`src/rtl/chip8_scanout.sv`:
```
// CHIP-8 framebuffer scanout: reads 64x32 VRAM words in raster order and emits a
// paced, back-pressurable pixel stream with coordinates and frame markers.
module chip8_scanout #(
  parameter int          WIDTH         = 64,
  parameter int          HEIGHT        = 32,
  parameter logic [31:0] ON_COLOR      = 32'hFFFFFFFF,
  parameter logic [31:0] OFF_COLOR     = 32'h00000000,
  parameter int          VBLANK_CYCLES = 16
) (
  input  logic                            clk_in,
  input  logic                            rst_in,
  input  logic                            frame_req_in,
  output logic                            vram_rd_out,
  output logic [$clog2(WIDTH*HEIGHT)-1:0] vram_addr_out,
  input  logic [31:0]                     vram_data_in,
  output logic                            pix_valid_out,
  input  logic                            pix_ready_in,
  output logic [31:0]                     pix_data_out,
  output logic [$clog2(WIDTH)-1:0]        pix_x_out,
  output logic [$clog2(HEIGHT)-1:0]       pix_y_out,
  output logic                            sof_out,
  output logic                            eol_out,
  output logic                            eof_out,
  output logic                            busy_out,
  output logic                            frame_done_out,
  output logic [1:0]                      dbg_state_out
);
  localparam int XW   = $clog2(WIDTH);
  localparam int YW   = $clog2(HEIGHT);
  localparam int AW   = XW + YW;
  localparam int NPIX = WIDTH * HEIGHT;
  localparam int EW   = 32 + XW + YW + 3;

  // Pixel stream handshake: a pixel transfers on a rising edge where pix_valid_out and
  // pix_ready_in are both high; while valid is high and ready low, every pix_* and marker
  // output holds its value.

  typedef enum logic [1:0] {
    ST_IDLE   = 2'd0,
    ST_SCAN   = 2'd1,
    ST_VBLANK = 2'd2
  } state_t;

  state_t        r_state;
  state_t        w_next_state;
  logic [AW-1:0] r_rd_addr;
  logic          r_rd_done;
  logic          r_inflight;
  logic [AW-1:0] r_inflight_addr;
  logic [EW-1:0] r_fifo [2];
  logic          r_wr_ptr;
  logic          r_rd_ptr;
  logic [1:0]    r_count;
  logic [15:0]   r_vb_cnt;
  logic          r_frame_done;

  logic          w_pop;
  logic          w_push;
  logic          w_issue;
  logic          w_start;
  logic          w_last_xfer;
  logic          w_done_set;
  logic [2:0]    w_pending;
  logic [EW-1:0] w_head;
  logic [EW-1:0] w_entry;
  logic [XW-1:0] w_in_x;
  logic [YW-1:0] w_in_y;

  // Entry layout, LSB first: eof, eol, sof, y, x, color.
  assign w_head        = r_fifo[r_rd_ptr];
  assign pix_valid_out = (r_count != 2'd0);
  assign w_pop         = pix_valid_out & pix_ready_in;
  assign w_push        = r_inflight;
  assign w_last_xfer   = w_pop & w_head[0];
  assign w_start       = (r_state == ST_IDLE) & frame_req_in;

  // Counting this cycle's pop lets a read issue while the head drains, sustaining 1 pixel/clock.
  assign w_pending = {1'b0, r_count} + {2'b00, r_inflight} - {2'b00, w_pop};
  assign w_issue   = (r_state == ST_SCAN) & ~r_rd_done & (w_pending < 3'd2);

  assign w_in_x  = r_inflight_addr[XW-1:0];
  assign w_in_y  = r_inflight_addr[AW-1:XW];
  assign w_entry = {((|vram_data_in) ? ON_COLOR : OFF_COLOR), w_in_x, w_in_y,
                    (r_inflight_addr == '0), (&w_in_x), (&r_inflight_addr)};

  assign vram_rd_out    = w_issue;
  assign vram_addr_out  = r_rd_addr;
  assign pix_data_out   = pix_valid_out ? w_head[EW-1 -: 32]   : '0;
  assign pix_x_out      = pix_valid_out ? w_head[3+YW +: XW]   : '0;
  assign pix_y_out      = pix_valid_out ? w_head[3 +: YW]      : '0;
  assign sof_out        = pix_valid_out & w_head[2];
  assign eol_out        = pix_valid_out & w_head[1];
  assign eof_out        = pix_valid_out & w_head[0];
  assign busy_out       = (r_state != ST_IDLE);
  assign frame_done_out = r_frame_done;
  assign dbg_state_out  = r_state;

  always_comb begin
    w_next_state = r_state;
    w_done_set   = 1'b0;
    case (r_state)
      ST_IDLE: begin
        if (frame_req_in) w_next_state = ST_SCAN;
      end
      ST_SCAN: begin
        if (w_last_xfer) begin
          if (VBLANK_CYCLES == 0) begin
            w_next_state = ST_IDLE;
            w_done_set   = 1'b1;
          end else begin
            w_next_state = ST_VBLANK;
          end
        end
      end
      ST_VBLANK: begin
        if (r_vb_cnt == 16'(VBLANK_CYCLES - 1)) begin
          w_next_state = ST_IDLE;
          w_done_set   = 1'b1;
        end
      end
      default: w_next_state = ST_IDLE;
    endcase
  end

  always_ff @(posedge clk_in or posedge rst_in) begin
    if (rst_in) begin
      r_state      <= ST_IDLE;
      r_frame_done <= 1'b0;
      r_vb_cnt     <= '0;
    end else begin
      r_state      <= w_next_state;
      r_frame_done <= w_done_set;
      r_vb_cnt     <= (r_state == ST_VBLANK) ? r_vb_cnt + 16'd1 : 16'd0;
    end
  end

  // The read address parks on the last word once it has been issued.
  always_ff @(posedge clk_in or posedge rst_in) begin
    if (rst_in) begin
      r_rd_addr       <= '0;
      r_rd_done       <= 1'b0;
      r_inflight      <= 1'b0;
      r_inflight_addr <= '0;
    end else begin
      r_inflight <= w_issue;
      if (w_issue) r_inflight_addr <= r_rd_addr;
      if (w_start) begin
        r_rd_addr <= '0;
        r_rd_done <= 1'b0;
      end else if (w_issue) begin
        if (r_rd_addr == AW'(NPIX - 1)) r_rd_done <= 1'b1;
        else                            r_rd_addr <= r_rd_addr + 1'b1;
      end
    end
  end

  always_ff @(posedge clk_in or posedge rst_in) begin
    if (rst_in) begin
      for (int i = 0; i < 2; i++) r_fifo[i] <= '0;
      r_wr_ptr <= 1'b0;
      r_rd_ptr <= 1'b0;
      r_count  <= 2'd0;
    end else begin
      if (w_push) begin
        r_fifo[r_wr_ptr] <= w_entry;
        r_wr_ptr         <= ~r_wr_ptr;
      end
      if (w_pop) r_rd_ptr <= ~r_rd_ptr;
      case ({w_push, w_pop})
        2'b10:   r_count <= r_count + 2'd1;
        2'b01:   r_count <= r_count - 2'd1;
        default: r_count <= r_count;
      endcase
    end
  end
endmodule

```
`config.mk`:
```
export PLATFORM = asap7
export DESIGN_NAME = chip8_scanout
export DESIGN_NICKNAME = d
export VERILOG_FILES = /design/src/rtl/chip8_scanout.sv
export SDC_FILE = /design/constraint.sdc
export NUM_CORES = 1
export LEC_CHECK = 0
export ABC_AREA = 1
export BUFFER_PORTS_ARGS = -buffer_cell BUFx4_ASAP7_75t_R
export CORE_MARGIN = 1
export CORE_UTILIZATION = 45
export CORNER = BC
export DETAILED_ROUTE_END_ITERATION = 12
export GPL_TIMING_DRIVEN = 0
export PLACE_DENSITY = 0.76
export SYNTH_ARGS = -nofsm -noshare
export SYNTH_HDL_FRONTEND = slang
export SYNTH_SLANG_ARGS = --single-unit
```
`constraint.sdc`:
```
# times in ps, capacitances in fF
create_clock -name clk_in -period 236 [get_ports clk_in]
set_input_delay 35.4 -clock clk_in [delete_from_list [all_inputs] [get_ports clk_in]]
set_output_delay 35.4 -clock clk_in [all_outputs]
set_load 1 [all_outputs]
```
==> results.md, run 1 <==
- Maximum ir drop on the vdd rail: 8.54 mV
- Setup Crit Path Kind: register to output port
- Number of DRC markers in iteration 0: 79
- Utilization after layout: 60.6%
- Synthesis Warnings: 1
- TritonCTS buffer count: 9
- Time the worst path needs with I/O delays and setup: 231 ps
- Status: complete, no violations
- Number of nets with antenna violations after routing: 0
- Avg Inst Size Synth: 0.135 um^2
- Crit path capture type: output port
- Wire length of the first global-routing pass: 2.09 mm
- Max Root-Sink Buffers: 2
- Slew HR: 61.6%
- Std cell rows: 44
- Worst Skew: 3.33 ps
- Count of mapped cells out of synthesis: 485
- Clock Root Buffer: BUFx4
- Clock latency reported for the late side of the worst-skew pair: 47 ps
- Synth top area share: 44.6%
- Chip Width: 14.1 um
- Cells along the critical path: BUFx6f, BUFx12f, OA211x2, BUFx2, BUFx4
- Final count of hold timing violations: 0
- Post-synth cell types: 25
- TritonCTS clock tree: built
- Dominant cell type by area after synthesis: DFFASRHQNx1
- Combinational share of power: 62.7%
- Placed Cells: 748
- Count of final setup violators: 0
- Boundary Pins: 99
- Arrival time at the worst endpoint: 196 ps
- Total overflow reported by the global router: 0
- Residual DRC count: 0
- Starting density of the core: 45.9%
- Largest fanout on the critical path: 8
- Max incr delay on CP: 48 ps
- Count of state elements after synthesis: 77
- Area of the mapped netlist: 65.4 um^2
- Vertical die dimension: 14.1 um
- Slack of the critical path: 4.90 ps
- Worst R2R Setup Slack: 20 ps
- Non-filler cells in the finished layout: 780
- Growth of design area from synthesis to finish: 32.1%
- Total power divided by cell area: 32,600 nW/um^2
- Sinks on Clock Net: 77
- Drt wl/cell: 1.70 um
- Pre-CTS WS: -7.75 ps
- Cts hold-fix bufs: 0
- Final wirelength: 1.32 mm
- Startpoint of the worst-slack reg-to-reg timing path: r_count[1]$_DFFE_PP0P_
- Most frequent cells in the layout: NOR2x1, BUFx4, DFFASRHQNx1, TIEHIx1, INVx1
- Top post-synthesis cells by area: DFFASRHQNx1, NOR2x1, NAND2x1, AO21x1, BUFx2
- Final worst-path cycle share: 97.9%
- Final #Nets: 723
- PortBufs: 98
- DR pass1 iterations: 4
- CP startpoint kind: register
- Fraction of final layout cells with drive strength greater than 1: 32.8%
- Area of the die: 197 um^2
- Unrepaired setup endpoints after global routing: true
- Worst Path Buf+Inv: 4
- M2 wire length: 508 um
- Largest net degree at the start of global routing: 43
- Part of the total power dissipated in sequential elements: 23.4%
- Timing-limited maximum frequency: 4330 MHz
- Detailed placer's ending HPWL: 992 um
- Worst path slowest cell: DFFASRHQNx1
- Hold/Removal Path Class: input pin to async pin
- GRT Total Usage: 8.22%
- Reg2Reg Depth: 8
- Sum of M3 wire segment lengths after detailed routing: 654 um
- Via count of the first global-routing pass: 4,398
- Number of maximum-capacitance violations: 0
- Worst flop-to-flop path endpoint: vram_addr_out[8]$_DFFE_PP0P_
- DR vias: 4,660
- Net switching fraction of the power: 36.7%
- # H-tree levels: 3
- Final count of pins violating max slew: 0
- Net switching power: 1.03 mW
- Relative contribution of the clock network to total power: 13.8%
- Core Region: 142 um^2
- Final RePlAce weighted congestion: 0.571
- Sum of internal, switching and leakage power: 2.82 mW
- Crit-path leading delay family: buffers and inverters
- Sequential area share after synthesis: 44.6%
- Filler Cell Count: 735
- Required time reported for the critical path endpoint: 201 ps
- Routed length on M4: 135 um
- Pin slew with the least headroom to its limit: 123 ps
- Antenna cells: 0
- Detailed-route vias per instance: 5.97
- Clock-pin slew on the worst setup and hold paths: 19 ps
- Internal power contribution: 1.79 mW
- Leakage power summed over all cells: 43.8 nW
## how the worst max path moves through the flow
stage | startpoint | end | cells after the start
floorplan | r_rd_ptr$_DFFE_PP0P_ | pix_data_out[10] | 4
global placement | r_rd_ptr$_DFFE_PP0P_ | pix_data_out[7] | 5
detailed placement | r_rd_ptr$_DFFE_PP0P_ | pix_data_out[4] | 5
CTS | r_count[0]$_DFFE_PP0P_ | vram_rd_out | 6
global route | r_rd_ptr$_DFFE_PP0P_ | pix_data_out[5] | 5
finish | r_rd_ptr$_DFFE_PP0P_ | pix_data_out[5] | 5
## area by class of cell
| class | count | area [um^2] | share of cell area [%] |
|---|---|---|---|
| clock buffers | 15 | 2.04 | 2.36 |
| repair buffers | 114 | 12.0 | 13.9 |
| multi-input cells | 301 | 30.4 | 35.2 |
| tie cells | 77 | 3.37 | 3.90 |
| clock inverters | 1 | 0.0875 | 0.101 |
| flip-flops and latches | 77 | 29.2 | 33.8 |
| well taps | 88 | 2.57 | 2.97 |
| plain buffers | 42 | 3.75 | 4.34 |
| inverters | 65 | 2.92 | 3.38 |
## what timing repair did
| action | 4_1_cts | 5_1_grt |
|---|---|---|
| setup buffers | 6 | 8 |
| pin swaps | 3 | 4 |
| cloned | 3 | 2 |
| setup endpoints to repair | 42 | 41 |
| gates resized for setup | 6 | 54 |
## power groups by stage
stage	logic, mW	clock network, mW	registers, mW
after global placement	1.54	0	0.673
after detailed placement	1.56	0	0.676
final	1.77	0.390	0.661
after global routing	1.84	0.407	0.670
after floorplan	0.982	0	0.664
after CTS	1.64	0.392	0.658
## routing by layer
layer  track usage (%)  part of all wire [%]
M5                1.94                   1.9
M2                19.1                    38
M7                   0                     0
M6                   0                     0
M4                2.35                    10
M3                16.8                    49
## flip-flops by register name, summed over array words and instances (netlist names)
signal	cells
r_rd_done	1
r_rd_ptr	1
dbg_state_out	2
r_fifo	30
r_inflight	1
r_wr_ptr	1
vram_addr_out	11
r_count	2
r_inflight_addr	11
frame_done_out	1
r_vb_cnt	16
## synth_stat cells, drive strengths merged
library cell	n
DFFASRHQN	77
XNOR2	1
OAI21	21
AOI21	15
NAND2	57
AND2	11
AND3	12
NOR2	84
AO21	43
BUF	45
TIEHI	1
INV	65
NAND3	11
AND4	7
XOR2	11
OA21	4
OR4	2
AO31	1
NOR3	2
OA211	15
## kinds of logic after synthesis
family,Yosys count,share of synthesized area (%)
and+or+nand+nor,186,27.0
buffers and inverters,110,9.52
AOI/OAI and AO/OA,99,15.8
DFF,77,44.6
xor gates and xnor gates,12,2.94
other,1,0.0669
## stage by stage
stage,hold slack [ps],instance area [um^2],setup TNS (ps)
5_1_grt,20.9,86.4,-9.25
2_1_floorplan,38.0,68.7,0
3_5_place_dp,39.8,81.6,-205
3_3_place_gp,39.5,81.3,-117
4_1_cts,19.7,84.8,0
6_report,17.9,86.4,0
No activity file was read; power rests on OpenSTA's default activity.
==> run 2, diff against run 1 <==
--- a/config.mk
+++ b/config.mk
@@ -6,13 +6,14 @@
 export NUM_CORES = 1
 export LEC_CHECK = 0
 export ABC_AREA = 1
-export BUFFER_PORTS_ARGS = -buffer_cell BUFx4_ASAP7_75t_R
+export BUFFER_PORTS_ARGS = -buffer_cell BUFx2_ASAP7_75t_R
 export CORE_MARGIN = 1
 export CORE_UTILIZATION = 45
 export CORNER = BC
 export DETAILED_ROUTE_END_ITERATION = 12
 export GPL_TIMING_DRIVEN = 0
-export PLACE_DENSITY = 0.76
+export PLACE_DENSITY = 0.7
+export RECOVER_POWER = 50
 export SYNTH_ARGS = -nofsm -noshare
 export SYNTH_HDL_FRONTEND = slang
 export SYNTH_SLANG_ARGS = --single-unit
==> run 2 against run 1 <==
Against the previous run:
- hold slack better by 3.2 ps
- global-route usage down 0.23 points
- final cell count up 0.13%
- critical path type unchanged
- non-clock buffer count up 2
- first-iteration DRC count up 46%
- maximum frequency up 0.83%
- flip-flop and latch count unchanged
- clock power down 16%
==> results.md, run 2 (same netlist as run 1, synthesis figures left out) <==
- Number of maximum-capacitance violations: 0 (unchanged)
- Via count of the first global-routing pass: 4,249 (-3.4%)
- Unrepaired setup endpoints after global routing: true
- DR pass1 iterations: 3 (-1)
- Filler Cell Count: 785 (+6.8%)
- Hold_ws: 21.1 ps (+3.22 ps)
- Count of final setup violators: 0 (unchanged)
- Growth of design area from synthesis to finish: 25.6%
- Total power divided by cell area: 30,200 nW/um^2 (-7.3%)
- Sinks on Clock Net: 77 (unchanged)
- Largest fanout on the critical path: 8 (unchanged)
- Area used by multi-input combinational logic: 30.4 um^2 (-0.19%)
- PortBufs: 98 (unchanged)
- Fraction of final layout cells with drive strength greater than 1: 32.5% (-0.34 points)
- # H-tree levels: 3 (unchanged)
- Final RePlAce weighted congestion: 0.586 (+2.7%)
- Chip Width: 14.1 um (unchanged)
- Std cell rows: 44 (unchanged)
- Status: complete, no violations
- Area of the die: 197 um^2 (unchanged)
- Setup Crit Path Kind: register to output port
- Final count of pins violating max slew: 0 (unchanged)
- Placed standard-cell area: 78.7 um^2 (-3.5%)
- Timing-limited maximum frequency: 4360 MHz (+0.83%)
- Arrival time at the worst endpoint: 194 ps (-2 ps)
- Antenna cells: 0 (unchanged)
- TritonCTS clock tree: built
- Placed Cells: 748 (unchanged)
- Vertical die dimension: 14.1 um (unchanged)
- Number of nets with antenna violations after routing: 0 (unchanged)
- Largest register FFs: 30 (unchanged)
- Pin slew with the least headroom to its limit: 234 ps (+111 ps)
- Slew HR: 26.9% (-35 points)
- Leading cell type in the layout, fill and taps excluded: BUFx2
- Maximum ir drop on the vdd rail: 7.19 mV (-16%)
- Non-filler cells in the finished layout: 781 (+0.13%)
- Final #Nets: 725 (+0.28%)
- Post-Layout Inst Area: 82.1 um^2 (-4.9%)
- Largest net degree at the start of global routing: 41 (-4.7%)
- FF+latch area: 29.2 um^2 (unchanged)
- CP startpoint kind: register
- Clock Root Buffer: BUFx4
- DR vias: 4,677 (+0.36%)
- Detailed placer's ending HPWL: 964 um (-2.9%)
- Time the worst path needs with I/O delays and setup: 229 ps (-1.91 ps)
- Leading registers by flop count: r_fifo (30), r_vb_cnt (16)
- Worst Skew: 3.47 ps (+0.145 ps)
- Number of DRC markers in iteration 0: 115 (+46%)
- Register with the most flip-flops: r_fifo
- Final worst-path cycle share: 97.1% (-0.81 points)
- Most frequent cells in the layout: BUFx2, NOR2x1, DFFASRHQNx1, TIEHIx1, INVx1
- GRT Total Usage: 7.99% (-0.23 points)
- Core Region: 142 um^2 (unchanged)
- TritonCTS buffer count: 9 (unchanged)
- Wire length of the first global-routing pass: 2.05 mm (-2.3%)
- Max Root-Sink Buffers: 2 (unchanged)
- Clock-pin slew on the worst setup and hold paths: 18 ps (about the same)
- Leakage power summed over all cells: 39.1 nW (-11%)
- Utilization after layout: 57.6% (-3.0 points)
- Clock latency reported for the late side of the worst-skew pair: 47 ps (about the same)
- Final wirelength: 1.28 mm (-3.4%)
- Hold/Removal Path Class: input pin to register
- Boundary Pins: 99 (unchanged)
- Final count of hold timing violations: 0 (unchanged)
- Required time reported for the critical path endpoint: 201 ps (about the same)
- Crit path capture type: output port
- Detailed-route vias per instance: 5.99 (+0.24%)
- Residual DRC count: 0 (unchanged)
- Starting density of the core: 45.9% (unchanged)
- Drt wl/cell: 1.64 um (-3.5%)
- Total overflow reported by the global router: 0 (unchanged)
-- run 2: cell count changes in the layout (fill, tap and decap cells not counted), moves of 3 or more --
cell / previous run / this run
BUFx3: 43 / 18
BUFx4: 82 / 9
INVx3: 0 / 3
BUFx4f: 26 / 0
BUFx2: 12 / 139
-- run 2: report_power, final --
part	internal (mW)	switching, mW
logic	0.783	0.716
clock network	0.160	0.167
registers	0.549	0.108
-- run 2: worst paths after layout --
| path | from | end | slack [ps] | cells after the start |
|---|---|---|---|---|
| setup / recovery | r_rd_ptr$_DFFE_PP0P_ | pix_data_out[18] | 7 | 5 |
| hold / removal | pix_ready_in | r_count[1]$_DFFE_PP0P_ | 21 | 3 |
| setup reg to reg | r_count[1]$_DFFE_PP0P_ | vram_addr_out[0]$_DFFE_PP0P_ | 24 | 7 |
| hold reg to reg | vram_addr_out[10]$_DFFE_PP0P_ | vram_addr_out[10]$_DFFE_PP0P_ | 40 | 1 |
| max in group asynchronous | rst_in | vram_addr_out[0]$_DFFE_PP0P_ | 66 | 3 |
| min in group asynchronous | rst_in | r_count[1]$_DFFE_PP0P_ | 47 | 2 |
-- run 2: worst max-delay path: stages (launching register included) --
cell	delay [ps]
DFFASRHQNx1	48
BUFx6f	18
NAND2x1	11
OA211x2	38
BUFx2	18
BUFx2	13
-- run 2: final cells by class --
| class | count | share of cell area [%] |
|---|---|---|
| plain buffers | 45 | 4.39 |
| clock buffers | 12 | 1.78 |
| clock inverters | 3 | 0.266 |
| inverters | 65 | 3.52 |
| multi-input cells | 301 | 37.0 |
| flip-flops and latches | 77 | 35.6 |
| well taps | 88 | 3.13 |
| tie cells | 77 | 4.10 |
| repair buffers | 113 | 10.3 |
-- run 2: repair_timing --
item | CTS | global route
cloned | 3 | 1
gates resized for setup | 5 | 3
endpoints found under the setup margin | 42 | 40
pin swaps | 3 | 4
hold buffers | 0 | 0
setup buffers | 6 | 8
-- run 2: routing by layer --
metal	wire length [um]	up-vias	part of all wire, %	track usage [%]
M5	27	0	2.1	2.24
M4	142	30	11	2.49
M3	613	230	48	16.1
M6	0	0	0	0
M2	496	2572	39	18.3
M7	0	-	0	0
M1	-	1845	-	-
-- run 2: stage by stage --
stage	setup TNS (ps)	total power, mW	worst slack (ps)
2_1_floorplan	0	1.65	26.0
3_3_place_gp	-0.996	2.04	-0.140
3_5_place_dp	-121	2.06	-5.33
4_1_cts	0	2.44	0.718
5_1_grt	-1.90	2.58	-0.454
6_report	0	2.48	6.81
==> run 3, diff against run 2 <==
--- a/config.mk
+++ b/config.mk
@@ -5,14 +5,13 @@
 export SDC_FILE = /design/constraint.sdc
 export NUM_CORES = 1
 export LEC_CHECK = 0
-export ABC_AREA = 1
 export BUFFER_PORTS_ARGS = -buffer_cell BUFx2_ASAP7_75t_R
 export CORE_MARGIN = 1
 export CORE_UTILIZATION = 45
 export CORNER = BC
 export DETAILED_ROUTE_END_ITERATION = 12
 export GPL_TIMING_DRIVEN = 0
-export PLACE_DENSITY = 0.7
+export PLACE_DENSITY = 0.71
 export RECOVER_POWER = 50
 export SYNTH_ARGS = -nofsm -noshare
 export SYNTH_HDL_FRONTEND = slang
==> run 3 against run 2 <==
Against the previous run:
- combinational power about the same
- maximum frequency decreased by 1.4%
- hold slack worse by 8.1 ps
- sequential power rose by 26%
- utilization up 1.4 points
- largest power group unchanged
- sequential share of layout area rose by 2.2 points
- clock skew fell by 0.42 ps
- critical endpoint is now vram_rd_out
- count of clock-buffer cells in the layout increased by 4
- clock power grew 3%
- design area decreased by 5.8%
- synthesized cell count shrank 13%
- flip-flop and latch count is the same
==> results.md, run 3 <==
- Sum of internal, switching and leakage power: 2.70 mW (+8.6%)
- Crit path capture type: output port
- Top post-synthesis cells by area: DFFASRHQNx1, NAND2x1, BUFx2, AND3x1, AOI21x1
- Count of mapped cells out of synthesis: 421 (-13%)
- TritonCTS buffer count: 9 (unchanged)
- Drt wl/cell: 1.76 um (+7.3%)
- Clock-pin slew on the worst setup and hold paths: 17 ps (-2 ps)
- Largest fanout on the critical path: 5 (-3)
- Total power divided by cell area: 34,800 nW/um^2 (+15%)
- Reg2Reg Depth: 5 (-2)
- Starting density of the core: 46.5% (+0.56 points)
- Leading cell type in the layout, fill and taps excluded: BUFx2
- GRT Total Usage: 8.29% (+0.30 points)
- Most frequent cells in the layout: BUFx2, DFFASRHQNx1, TIEHIx1, NAND2x1, INVx1
- Core Region: 131 um^2 (-8.0%)
- Std cell rows: 42 (-4.5%)
- Boundary Pins: 99 (unchanged)
- Largest register FFs: 30 (unchanged)
- Pin slew with the least headroom to its limit: 209 ps (-24.9 ps)
- Final #Nets: 657 (-9.4%)
- Number of maximum-capacitance violations: 0 (unchanged)
- Synth top area share: 47.9% (+3.3 points)
- Dominant cell type by area after synthesis: DFFASRHQNx1
- Unrepaired setup endpoints after global routing: true
- Via count of the first global-routing pass: 4,267 (+0.42%)
- Antenna cells: 0 (unchanged)
- Detailed-route vias per instance: 6.53 (+9.1%)
- Final wirelength: 1.25 mm (-2.4%)
- Utilization after layout: 59.0% (+1.4 points)
- Total overflow reported by the global router: 0 (unchanged)
- Final count of pins violating max slew: 0 (unchanged)
- Final count of hold timing violations: 0 (unchanged)
- Wire length of the first global-routing pass: 1.98 mm (-3.0%)
- Register with the most flip-flops: r_fifo
- Vertical die dimension: 13.6 um (-3.0%)
- Chip Width: 13.6 um (-3.0%)
- Arrival time at the worst endpoint: 197 ps (+3 ps)
- Required time reported for the critical path endpoint: 201 ps (about the same)
- Timing-limited maximum frequency: 4300 MHz (-1.4%)
- Max Root-Sink Buffers: 2 (unchanged)
- TritonCTS clock tree: built
- DR pass1 iterations: 4 (+1)
- Cts hold-fix bufs: 0 (unchanged)
- Status: complete, no violations
- Clock latency reported for the late side of the worst-skew pair: 47 ps (about the same)
- Leading cell type by number of instances after synthesis: DFFASRHQNx1
- Sequential area share after synthesis: 47.9% (+3.3 points)
- Number of DRC markers in iteration 0: 132 (+15%)
- Count of final setup violators: 0 (unchanged)
- Clock Root Buffer: BUFx4
- Count of state elements after synthesis: 77 (unchanged)
- Hold/Removal Path Class: input pin to register
- Leakage power summed over all cells: 37.7 nW (-3.4%)
- Setup Crit Path Kind: register to output port
- Avg Inst Size Synth: 0.145 um^2 (+7.3%)
- Post-synth cell types: 33 (+32%)
- Final worst-path cycle share: 98.5% (+1.3 points)
- Most used flip-flop cell after synthesis: DFFASRHQNx1
- Worst Skew: 3.05 ps (-0.424 ps)
- Final RePlAce weighted congestion: 0.553 (-5.6%)
- Slew HR: 34.7% (+7.8 points)
- Detailed placer's ending HPWL: 917 um (-4.9%)
- Share of flip-flops with an asynchronous set or reset: 100% (unchanged)
- CP startpoint kind: register
- Number of cells traversed by the worst hold path: 3 (unchanged)
- PortBufs: 97 (-1.0%)
- Maximum ir drop on the vdd rail: 9.20 mV (+28%)
- Area of the mapped netlist: 60.9 um^2 (-6.9%)
- Fraction of final layout cells with drive strength greater than 1: 40.4% (+7.9 points)
- Residual DRC count: 0 (unchanged)
- Hold_ws: 12.9 ps (-8.15 ps)
- DR vias: 4,639 (-0.81%)
- Area of the die: 186 um^2 (-5.9%)
- Cell types with the highest counts after synthesis: DFFASRHQNx1, BUFx2, NAND2x1
- Growth of design area from synthesis to finish: 27.1%
- Sinks on Clock Net: 77 (unchanged)
- Largest net degree at the start of global routing: 45 (+9.8%)
- Time the worst path needs with I/O delays and setup: 232 ps (+3.16 ps)
- Synthesis Warnings: 1 (unchanged)
- # H-tree levels: 3 (unchanged)
- Number of nets with antenna violations after routing: 0 (unchanged)
- Leading registers by flop count: r_fifo (30), r_vb_cnt (16)
run 3: cell count changes after synthesis, moves of 9 or more:
| cell | before | now |
|---|---|---|
| NOR2x1 | 82 | 7 |
| OR4x1 | 2 | 11 |
| INVx1 | 63 | 39 |
| AO21x1 | 43 | 8 |
| AND3x1 | 12 | 35 |
| NAND3x1 | 11 | 0 |
| OA21x2 | 4 | 20 |
| NAND2x1 | 54 | 45 |
| OAI21x1 | 21 | 8 |
| OR5x1 | 0 | 10 |
| AOI21x1 | 15 | 25 |
run 3: power by group:
| group | switching, mW | internal (mW) |
|---|---|---|
| combinational | 0.718 | 0.814 |
| sequential | 0.172 | 0.654 |
| clock | 0.159 | 0.179 |
| total | 1.05 | 1.65 |
run 3: path summary, 6_finish.rpt:
| path | slack, ps | from | end |
|---|---|---|---|
| min in group asynchronous | 41 | rst_in | r_vb_cnt[9]$_DFF_PP0_ |
| worst max register to register | 22 | r_vb_cnt[0]$_DFF_PP0_ | r_vb_cnt[13]$_DFF_PP0_ |
| max in group asynchronous | 72 | rst_in | r_inflight_addr[1]$_DFFE_PP0P_ |
| worst min-delay path | 13 | pix_ready_in | dbg_state_out[0]$_DFFE_PP0P_ |
| worst max-delay path | 4 | r_count[0]$_DFFE_PP0P_ | vram_rd_out |
| worst min register to register | 40 | r_fifo[52]$_DFFE_PP0P_ | r_fifo[52]$_DFFE_PP0P_ |
run 3: cell families after synthesis:
kind of cell / share of synthesized area, %
XOR/XNOR: 1.84
other: 0.0718
buffers and inverters: 9.58
AO/OA/AOI/OAI: 16.7
AND/OR/NAND/NOR: 23.8
flip-flops: 47.9
run 3: area by class of cell:
type,count,area (um^2)
plain buffers,54,4.29
inverters,40,1.78
multi-input cells,253,26.4
repair buffers,109,8.12
clock buffers,16,1.79
fillers,684,53.7
well taps,84,2.45
tie cells,77,3.37
flip-flops and latches,77,29.2
run 3: metrics by stage:
| stage | instances | area, um^2 | TNS, ps | setup slack [ps] |
|---|---|---|---|---|
| detailed placement | 679 | 74.1 | 0 | 0.147 |
| CTS | 701 | 76.7 | -54.5 | -2.27 |
| finish | 710 | 77.4 | 0 | 3.65 |
| floorplan | 497 | 64.2 | 0 | 26.4 |
| global route | 710 | 77.4 | -2.49 | -2.49 |
| global placement | 678 | 73.7 | 0 | 3.15 |
run 3: critical path: stages, from the launching register on:
cell,delay (ps)
DFFASRHQNx1,58
OA21x2,27
AO21x1,20
BUFx6f,16
NAND2x2,8
INVx2,7
BUFx3,13
run 3: routing by layer:
layer / track usage, % / wire [um]
M2: 18.8 / 469
M3: 15.9 / 582
M4: 2.76 / 138
M5: 3.50 / 57
M6: 0 / 0
M7: 0 / 0
run 3: what timing repair did:
action,CTS,global route
pin swaps,2,5
gates cloned,3,1
endpoints found under the setup margin,33,42
resized for setup,8,4
setup buffers,3,8
